$ cat src/rtl/uart_tx_arbiter.sv
// rtl/uart_tx_arbiter.sv - round-robin arbiter sharing one uart_tx between NUM_REQ byte producers
// Optional feature macro: UART_ARB_LOCK_EN (message lock driven by req_last)

module uart_tx_arbiter #(
    parameter  int NUM_REQ = 4,
    localparam int IDW     = $clog2(NUM_REQ)
) (
    input  logic                 clk,
    input  logic                 rst,
    input  logic [NUM_REQ-1:0]   req_valid,
    input  logic [NUM_REQ*8-1:0] req_data,
    input  logic [NUM_REQ-1:0]   req_last,
    output logic [NUM_REQ-1:0]   req_ready,
    output logic                 uart_start,
    output logic [7:0]           uart_data,
    input  logic                 uart_done,
    output logic                 busy,
    output logic [IDW-1:0]       grant_id
);

    typedef enum logic [1:0] {
        IDLE  = 2'd0,
        START = 2'd1,
        WAIT  = 2'd2
    } state_t;

    localparam logic [IDW:0]   NREQ     = (IDW+1)'(NUM_REQ);
    localparam logic [IDW-1:0] LAST_IDX = IDW'(NUM_REQ - 1);

    state_t          state;
    logic [IDW-1:0]  rr_ptr;
    logic            done_q;
    logic            lock;
    logic            found;
    logic [IDW-1:0]  winner;
    logic [IDW:0]    idx;
    logic [IDW-1:0]  ptr_next;
    logic            completion;

    // tx_done may be held high across bytes, so only its rising edge counts
    assign completion = uart_done & ~done_q;

    function automatic logic [IDW-1:0] next_idx(input logic [IDW-1:0] i);
        if (i == LAST_IDX) begin
            return '0;
        end
        return i + 1'b1;
    endfunction

    // Pick the first valid requester starting at rr_ptr; a held lock restricts the choice to the owner
    always_comb begin
        found  = 1'b0;
        winner = '0;
        idx    = '0;
        for (int k = 0; k < NUM_REQ; k++) begin
            idx = {1'b0, rr_ptr} + (IDW+1)'(k);
            if (idx >= NREQ) begin
                idx = idx - NREQ;
            end
            if (!found && req_valid[idx[IDW-1:0]]) begin
                found  = 1'b1;
                winner = idx[IDW-1:0];
            end
        end
        if (lock) begin
            found  = req_valid[grant_id];
            winner = grant_id;
        end
    end

    // One-hot accept, only while idle so a byte is never taken with another in flight
    always_comb begin
        req_ready = '0;
        if (state == IDLE && found) begin
            req_ready[winner] = 1'b1;
        end
    end

`ifdef UART_ARB_LOCK_EN
    // Pointer stays put mid-message and moves past the owner once its last byte is taken
    always_comb begin
        ptr_next = rr_ptr;
        if (req_last[winner]) begin
            ptr_next = next_idx(winner);
        end
    end

    // Lock is held from a non-last byte until the owner's last byte is accepted
    always_ff @(posedge clk or posedge rst) begin
        if (rst) begin
            lock <= 1'b0;
        end else if (state == IDLE && found) begin
            lock <= ~req_last[winner];
        end
    end
`else
    logic unused_last;

    assign lock        = 1'b0;
    assign unused_last = ^req_last;

    // Plain per-byte round robin: next search starts just after the winner
    always_comb begin
        ptr_next = next_idx(winner);
    end
`endif

    // Control FSM: grant in IDLE, pulse start, then wait for the serializer's completion edge
    always_ff @(posedge clk or posedge rst) begin
        if (rst) begin
            state      <= IDLE;
            rr_ptr     <= '0;
            uart_start <= 1'b0;
            uart_data  <= 8'h00;
            busy       <= 1'b0;
            grant_id   <= '0;
            done_q     <= 1'b0;
        end else begin
            done_q     <= uart_done;
            uart_start <= 1'b0;
            case (state)
                IDLE: begin
                    if (found) begin
                        uart_data  <= req_data[{winner, 3'b000} +: 8];
                        grant_id   <= winner;
                        rr_ptr     <= ptr_next;
                        uart_start <= 1'b1;
                        busy       <= 1'b1;
                        state      <= START;
                    end
                end
                START: begin
                    state <= WAIT;
                end
                WAIT: begin
                    if (completion) begin
                        busy  <= 1'b0;
                        state <= IDLE;
                    end
                end
                default: begin
                    busy  <= 1'b0;
                    state <= IDLE;
                end
            endcase
        end
    end

endmodule

$ cat config.mk
export PLATFORM = ihp-sg13g2
export DESIGN_NAME = uart_tx_arbiter
export DESIGN_NICKNAME = d
export VERILOG_FILES = /design/src/rtl/uart_tx_arbiter.sv
export SDC_FILE = /design/constraint.sdc
export NUM_CORES = 1
export LEC_CHECK = 0
export BUFFER_PORTS_ARGS = -buffer_cell sg13g2_buf_2
export CORE_MARGIN = 24
export CORE_UTILIZATION = 30
export DETAILED_ROUTE_END_ITERATION = 8
export GPL_TIMING_DRIVEN = 1
export SLEW_MARGIN = 20
export SYNTH_ARGS = -nofsm -noshare
export SYNTH_HDL_FRONTEND = slang
export SYNTH_SLANG_ARGS = --single-unit
$ cat constraint.sdc
create_clock -name clk -period 0.99 [get_ports clk]
set_input_delay 0.099 -clock clk [delete_from_list [all_inputs] [get_ports clk]]
set_output_delay 0.099 -clock clk [all_outputs]
set_load 0.01 [all_outputs]
==> run summary, run 1 <==
initial DRC count = 41
width of the chip = 134 microns
Crit path arrival time = 1.02 ns
Residual DRC = 0
Most used DFF post-synth = dfrbpq_1
antenna cells = 0
initial core utilization = 31.0%
aggregate negative setup slack = -1.33 ns
core box area = 7110 sq um
CTS tree = built
Cell Area, Synth = 2200 sq um
failing checks = setup timing
CTS Buf Count = 5
final hold slack = 0.205 ns
Overflow after GRT = 0
DR WL/cell = 24.1 microns
Max Cap Viol = 0
LEAKAGE = 260 nW
Post-Place Worst Slack = -0.173 ns
DRT antenna net count = 0
Clock Path Buffers = 2
DP Area = 2970 sq um
max-fanout violation count = 0
setup ws final = -0.131 ns
Metal4 wire len = 12 microns
worst vdd ir = 13.9 mV
DP HPWL = 4.89 mm
Via-to-Cell Ratio = 5.21
Ys Warns = 1
sequential-to-total area share from yosys stat = 37.8%
Hold WC Path Type = in2reg
WL Metal2 = 3.08 mm
first-pass GRT wire length = 8.86 mm
# fillers = 475
fmax = 892 MHz
num ports = 59
Max transition margin = 91.9%
status = finished with violations
syn_area_per_cell = 15.4 sq um
Power Density = 1180 nW/um^2
fin area = 3190 sq um
Final Core Density = 44.8%
synth unique cells = 25
Final Wtd Congestion = 0.501
Worst Path Max Fanout = 5
final slew viol count = 0
initial antenna violation count = 0
CTS H-tree depth = 2
fin crit share = 113%
final wirelength = 5.88 mm
Mapped Nets = 186
crit path kind = reg2out
Pre-antenna DRT Iters = 4
Die ar. = 17900 sq um
Root Driver = buf_4
IO Port Bufs = 54
Worst Clk Skew = 0.00293 ns
#FFs+latches synth = 17
Top Metal Used = Metal4
Slew @ Worst Pin = 0.204 ns
total power = 3.76 mW
fraction of layout cells with a size suffix above 1 = 41.8%
largest net degree at the start of global routing = 9
fin nets = 286
crit end category = output port
DR WL Metal3 = 2.79 mm
unrepaired setup endpoints after global routing = true
Die H = 134 microns
GRT Util Overall = 4.58%
CP Launch Type = flip-flop
synthesis-to-layout area growth = 44.8%
cells after synthesis = 143
vias in the first global route = 1412
Clock transition at path regs = 0.04 ns
via count = 1272
Clock Latency Late Sink = 0.19 ns
Non-Filler Instances = 244
placed cell count = 228
Setup-failing EPs final = 14
Clock Sinks = 17
tapcell count = 0
fin crit period = 1.12 ns
Critical Path RT = 0.89 ns
Std-Cell Rows = 22
Hold Fails Final Rpt = 0
[cells in the mapped netlist (2+ instances only)]
master | n | area (sq um)
o21ai_1 | 26 | 236
dfrbpq_1 | 17 | 833
nand3b_1 | 16 | 203
a221oi_1 | 9 | 131
or3_1 | 9 | 114
and2_1 | 8 | 72.6
a21oi_2 | 7 | 102
inv_1 | 7 | 38.1
nor2_1 | 6 | 43.5
nand2_1 | 5 | 36.3
buf_1 | 4 | 29.0
buf_4 | 4 | 58.1
nand2b_1 | 4 | 36.3
a21oi_1 | 3 | 27.2
buf_8 | 3 | 70.8
nor2b_1 | 3 | 27.2
buf_2 | 2 | 18.1
nor3_1 | 2 | 18.1
or2_1 | 2 | 18.1
[per-layer routing]
| metal | up-vias | GRT usage, % |
|---|---|---|
| Metal4 | 0 | 0 |
| Metal5 | - | 0 |
| Metal2 | 545 | 10.7 |
| Metal3 | 4 | 7.88 |
| Metal1 | 723 | - |
[final timing paths]
check | start | end | slack [ns] | cells after the start
max in group asynchronous | rst | grant_id[0]$_DFFE_PP0P_ | 0.52 | 3
hold reg to reg | grant_id[1]$_DFFE_PP0P_ | grant_id[1]$_DFFE_PP0P_ | 0.28 | 2
setup reg to reg | rr_ptr[0]$_DFFE_PP0P_ | uart_data[1]$_DFFE_PP0P_ | -0.12 | 8
setup / recovery | rr_ptr[0]$_DFFE_PP0P_ | req_ready[2] | -0.13 | 6
hold / removal | req_data[8] | uart_data[0]$_DFFE_PP0P_ | 0.21 | 4
min in group asynchronous | rst | rr_ptr[1]$_DFFE_PP0P_ | 0.28 | 2
[flip-flops by register name, summed over array words and instances (netlist names)]
signal	count
uart_start	1
grant_id	2
done_q	1
uart_data	8
state	2
busy	1
rr_ptr	2
[cells in the final DEF (no fill, tap or decap), drive strengths merged]
| cell | netlist | routed |
|---|---|---|
| nor2b | 4 | 4 |
| dfrbpq | 17 | 17 |
| inv | 8 | 11 |
| dlygate4sd3 | 0 | 1 |
| nor2 | 6 | 6 |
| nor4 | 1 | 1 |
| nor3 | 2 | 2 |
| nand3b | 16 | 16 |
| xnor2 | 1 | 1 |
| nand2b | 4 | 4 |
| a221oi | 9 | 9 |
| or3 | 9 | 9 |
| o21ai | 26 | 26 |
| nand4 | 1 | 1 |
| buf | 13 | 110 |
| and2 | 8 | 8 |
| a21oi | 10 | 10 |
| nand2 | 5 | 5 |
| or2 | 3 | 3 |
[where the power goes]
part / total (mW) / switching, mW / internal, mW
registers: 1.49 / 0.111 / 1.38
logic: 1.90 / 0.884 / 1.02
clock network: 0.363 / 0.168 / 0.194
total: 3.76 / 1.16 / 2.60
[critical path: stages (launching register included)]
cell	delay, ns
dfrbpq_2	0.22
nand2b_1	0.10
a21oi_2	0.10
buf_8	0.10
or2_2	0.15
nor2_1	0.07
buf_2	0.10
[cells by family (layout without fill, tap and decap cells)]
group                  after synthesis  after routing  synth area share (%)
AO/OA/AOI/OAI                       45             45                  22.5
XOR/XNOR                             1              1                 0.660
buffers and inverters               21            122                  10.6
flip-flops                          17             17                  37.8
AND/OR/NAND/NOR                     59             59                  28.4
[repair_timing]
| action | in CTS | in global routing |
|---|---|---|
| setup endpoints to repair | 13 | 15 |
| hold buffers | 0 | 1 |
| pin swaps | 7 | 7 |
| resized for setup | 8 | 6 |
| setup buffers | 6 | 2 |
| endpoints found under the hold margin | 0 | 1 |
[final cells by class]
| cell class | count | area, sq um | area share (%) |
|---|---|---|---|
| clock buffers | 5 | 72.6 | 2.28 |
| clock inverters | 3 | 16.3 | 0.513 |
| flip-flops and latches | 17 | 838 | 26.3 |
| inverters | 8 | 58.1 | 1.82 |
| repair buffers | 106 | 1040 | 32.7 |
| multi-input cells | 105 | 1160 | 36.3 |
(Power assumes the default switching activity.)
==> run 2: changes to the inputs <==
--- a/config.mk
+++ b/config.mk
@@ -7,9 +7,10 @@
 export LEC_CHECK = 0
 export BUFFER_PORTS_ARGS = -buffer_cell sg13g2_buf_2
 export CORE_MARGIN = 24
-export CORE_UTILIZATION = 30
+export CORE_UTILIZATION = 44
 export DETAILED_ROUTE_END_ITERATION = 8
 export GPL_TIMING_DRIVEN = 1
+export PLACE_DENSITY = 0.77
 export SLEW_MARGIN = 20
 export SYNTH_ARGS = -nofsm -noshare
 export SYNTH_HDL_FRONTEND = slang
==> run summary, run 2 (synthesis results as in run 1) <==
Global Route Metal3 Usage = 8.42%
end of the worst hold path = done_q$_DFF_PP0_
Worst Hold Depth = 1
worst vdd ir = 13.4 mV
Critical Path RT = 0.89 ns
Metal4 wire len = 310 microns
num ports = 59
WL Metal2 = 3.58 mm
width of the chip = 119 microns
total power = 3.92 mW
failing checks = setup timing
Max transition margin = 91.0%
Clock transition at path regs = 0.04 ns
Max Cap Viol = 0
first-pass GRT wire length = 9.58 mm
Die H = 119 microns
vias in the first global route = 1449
Die ar. = 14100 sq um
LEAKAGE = 124 nW
antenna cells = 0
DRT antenna net count = 0
Non-Filler Instances = 246
reg2reg end = uart_data[6]$_DFFE_PP0P_
via count = 1411
synthesis-to-layout area growth = 48.1%
fin nets = 288
R2R Path Start = rr_ptr[1]$_DFFE_PP0P_
Metal2 Usage GRT = 17.2%
fin crit share = 119%
cts hold-fix bufs = 0
DR WL/cell = 26.0 microns
most frequent cells in the layout = 64 x buf_2, 32 x buf_1, 26 x o21ai_1
Overflow after GRT = 0
Multi-input gate area = 1180 sq um
GRT Metal4 Usage = 0.134%
Pre-antenna DRT Iters = 4
Worst Clk Skew = 0.00302 ns
most common cell after layout, fill and taps aside = buf_2
IO Port Bufs = 54
DP HPWL = 5.11 mm
core box area = 4800 sq um
Clock Sinks = 17
fmax = 850 MHz
tapcell count = 0
Residual DRC = 0
Crit path arrival time = 1.08 ns
crit end category = output port
Reg with most FFs = uart_data
Via-to-Cell Ratio = 5.74
Final Wtd Congestion = 0.525
Power Density = 1200 nW/um^2
Setup-failing EPs final = 15
Root Driver = buf_4
Final Core Density = 67.9%
DR WL Metal3 = 2.51 mm
CTS tree = built
unrepaired setup endpoints after global routing = true
Clock Path Buffers = 2
initial core utilization = 45.8%
max-fanout violation count = 0
CTS H-tree depth = 2
# fillers = 237
Std-Cell Rows = 18
Hold Crit Start = uart_done
crit path kind = reg2out
Slew @ Worst Pin = 0.225 ns
initial DRC count = 92
largest net degree at the start of global routing = 9
initial antenna violation count = 0
Hold WC Path Type = in2reg
worst reg2reg path depth = 9
fin crit period = 1.18 ns
placed cell count = 224
fraction of layout cells with a size suffix above 1 = 43.9%
worst reg-to-reg setup slack = -0.18 ns
aggregate negative setup slack = -2.10 ns
final wirelength = 6.40 mm
setup ws final = -0.187 ns
FF/Latch Area = 838 sq um
CTS Buf Count = 5
final hold slack = 0.00938 ns
Worst Path Max Fanout = 5
Clock Latency Late Sink = 0.18 ns
layer with the highest usage = Metal2
final slew viol count = 0
GRT Util Overall = 6.16%
CP Launch Type = flip-flop
max reg flops = 8
Hold Fails Final Rpt = 0
status = finished with violations
## run 2: final cells by class
| class | count | share of cell area [%] |
|---|---|---|
| multi-input combinational | 105 | 36.3 |
| timing repair buffer | 108 | 33.4 |
| sequential | 17 | 25.7 |
| clock buffer | 5 | 2.23 |
| inverter | 8 | 1.78 |
| clock inverter | 3 | 0.501 |
## run 2: through the flow
stage,worst slack [ns],instance area [sq um]
2_1_floorplan,-0.00433,2220
6_report,-0.187,3260
5_1_grt,-0.282,3260
3_3_place_gp,-0.118,2930
4_1_cts,-0.161,3160
3_5_place_dp,-0.163,2930
## run 2: worst max-delay path: stages (launching register included)
cell	delay, ns
dfrbpq_2	0.21
buf_1	0.08
nor2b_2	0.07
nor3_2	0.05
buf_1	0.07
o21ai_1	0.15
nand2_2	0.11
nor2_2	0.06
buf_2	0.09
## run 2: how the worst max path moves through the flow
stage,depth (start not counted),slack (ns),endpoint,start
6_report,8,-0.19,req_ready[2],rr_ptr[0]$_DFFE_PP0P_
5_1_grt,8,-0.28,req_ready[0],rr_ptr[0]$_DFFE_PP0P_
4_1_cts,7,-0.16,uart_data[5]$_DFFE_PP0P_,rr_ptr[1]$_DFFE_PP0P_
3_5_place_dp,8,-0.16,uart_data[5]$_DFFE_PP0P_,req_valid[2]
3_3_place_gp,8,-0.12,uart_data[4]$_DFFE_PP0P_,req_valid[0]
2_1_floorplan,7,-0.004,uart_data[0]$_DFFE_PP0P_,rr_ptr[1]$_DFFE_PP0P_
## run 2: what timing repair did
| item | CTS | global route |
|---|---|---|
| setup buffers | 8 | 6 |
| pin swaps | 9 | 11 |
| setup endpoints to repair | 15 | 16 |
| resized for setup | 16 | 11 |
## run 2: routing by layer
layer	share of wire [%]	vias up
Metal1	-	724
Metal2	56	630
Metal3	39	57
Metal4	4.8	0
Metal5	0	-
## run 2: report_power, final
group	total [mW]	switching, mW	internal (mW)
combinational	2.05	0.967	1.09
clock	0.356	0.162	0.194
sequential	1.50	0.121	1.38
==> run 3: changes to the inputs <==
--- a/config.mk
+++ b/config.mk
@@ -10,6 +10,7 @@
 export CORE_UTILIZATION = 44
 export DETAILED_ROUTE_END_ITERATION = 8
 export GPL_TIMING_DRIVEN = 1
+export HOLD_SLACK_MARGIN = 0.06
 export PLACE_DENSITY = 0.77
 export SLEW_MARGIN = 20
 export SYNTH_ARGS = -nofsm -noshare
==> run summary, run 3 (synthesis results as in run 1) <==
vias in the first global route = 1452
IO Port Bufs = 54
Clock transition at path regs = 0.04 ns
final slew viol count = 0
most frequent CP cell = buf_2
max-fanout violation count = 0
Crit-path slowest cell = dfrbpq_2
Max Cap Viol = 0
core box area = 4800 sq um
total power = 3.94 mW
Crit path arrival time = 1.12 ns
Clock Sinks = 17
via count = 1411
fin crit share = 123%
CP Launch Type = flip-flop
Via-to-Cell Ratio = 5.67
DP HPWL = 5.11 mm
setup ws final = -0.232 ns
Largest delay share family, worst path = buffers and inverters
Clock Path Buffers = 2
CTS tree = built
fraction of layout cells with a size suffix above 1 = 43.8%
DRT antenna net count = 0
fmax = 818 MHz
Max transition margin = 91.1%
DR WL/cell = 25.7 microns
max incr delay on CP = 0.22 ns
Die ar. = 14100 sq um
CTS Buf Count = 5
Reg with most FFs = uart_data
Overflow after GRT = 0
Buffers & Inverters on Critical Path = 4
initial DRC count = 122
most common cell after layout, fill and taps aside = buf_2
Residual DRC = 0
most frequent cells in the layout = 65 x buf_2, 33 x buf_1, 26 x o21ai_1
failing checks = setup timing
Non-Filler Instances = 249
crit path kind = reg2out
aggregate negative setup slack = -2.42 ns
first-pass GRT wire length = 9.55 mm
initial antenna violation count = 0
worst vdd ir = 13.4 mV
Die H = 119 microns
Worst Path Max Fanout = 4
antenna cells = 0
max reg flops = 8
status = finished with violations
unrepaired setup endpoints after global routing = true
Slew @ Worst Pin = 0.224 ns
Hold WC Path Type = in2async
Pre-antenna DRT Iters = 4
CTS H-tree depth = 2
GRT Util Overall = 6.12%
largest net degree at the start of global routing = 9
Critical Path RT = 0.89 ns
# fillers = 231
crit end category = output port
width of the chip = 119 microns
initial core utilization = 45.8%
final wirelength = 6.39 mm
num ports = 59
Setup-failing EPs final = 16
fin crit period = 1.22 ns
synthesis-to-layout area growth = 49.7%
LEAKAGE = 123 nW
Std-Cell Rows = 18
final hold slack = 0.195 ns
tapcell count = 0
Worst Clk Skew = 0.00292 ns
placed cell count = 224
Clock Latency Late Sink = 0.19 ns
Power Density = 1200 nW/um^2
Hold Fails Final Rpt = 0
worst-path cell chain = buf_2, buf_2, nor3_2, buf_1, o21ai_1, nand2_2, nor2_1, buf_2
fin nets = 291
Final Wtd Congestion = 0.525
Root Driver = buf_4
-- run 3: cell count changes in the layout (fill, tap and decap cells not counted) --
cell,delta
buf_1,+1
buf_2,+1
dlygate4sd3_1,+1
inv_1,-1
inv_4,+1
nor2_1,+1
nor2_2,-1
-- run 3: timing repair --
item,CTS,global route
hold endpoints to repair,1,0
gates resized for setup,16,13
pin swaps,9,10
setup buffers,8,8
hold buffers,1,0
endpoints found under the setup margin,15,16
-- run 3: cell type report --
type,count,area (sq um),share of cell area (%)
Multi-Input combinational cell,105,1180,35.8
Timing Repair Buffer,111,1120,34.1
Sequential cell,17,838,25.4
Clock buffer,5,72.6,2.20
Inverter,8,63.5,1.93
Clock inverter,3,16.3,0.496
-- run 3: power breakdown --
group / internal (mW) / switching (mW) / total [mW]
Sequential: 1.38 / 0.117 / 1.50
Clock: 0.194 / 0.163 / 0.357
Combinational: 1.11 / 0.979 / 2.08
Total: 2.68 / 1.26 / 3.94
-- run 3: per-layer routing --
metal / vias to the layer above / wire (microns) / global-route usage [%]
Metal1: 732 / - / -
Metal2: 634 / 3650 / 17.0
Metal4: 0 / 207 / 0.134
Metal5: - / 0 / 0
Metal3: 45 / 2540 / 8.45
-- run 3: worst reg2reg max path: stages, from the launching register on --
cell	delay [ns]
dfrbpq_2	0.22
buf_2	0.10
inv_4	0.03
buf_1	0.06
o21ai_1	0.04
nand4_1	0.19
buf_1	0.10
buf_1	0.08
buf_8	0.09
a21oi_2	0.06
or3_1	0.09
-- run 3: path summary, 6_finish.rpt --
kind,startpoint,end,slack [ns],depth (start not counted)
worst max-delay path,rr_ptr[1]$_DFFE_PP0P_,req_ready[2],-0.23,8
worst max register to register,rr_ptr[1]$_DFFE_PP0P_,uart_data[3]$_DFFE_PP0P_,-0.18,10
worst min register to register,grant_id[1]$_DFFE_PP0P_,grant_id[1]$_DFFE_PP0P_,0.29,2
max in group asynchronous,rst,uart_data[5]$_DFFE_PP0P_,0.50,3
worst min-delay path,rst,state[1]$_DFFE_PP0P_,0.19,2
min in group clk,req_data[10],uart_data[2]$_DFFE_PP0P_,0.22,4
-- run 3: stage by stage --
step | util [%] | setup slack (ns) | area [sq um]
6_report | 68.6 | -0.232 | 3290
5_1_grt | 68.6 | -0.305 | 3290
4_1_cts | 66.2 | -0.161 | 3180
3_5_place_dp | 61.1 | -0.163 | 2930
3_3_place_gp | 61.1 | -0.118 | 2930
2_1_floorplan | - | -0.00433 | 2220
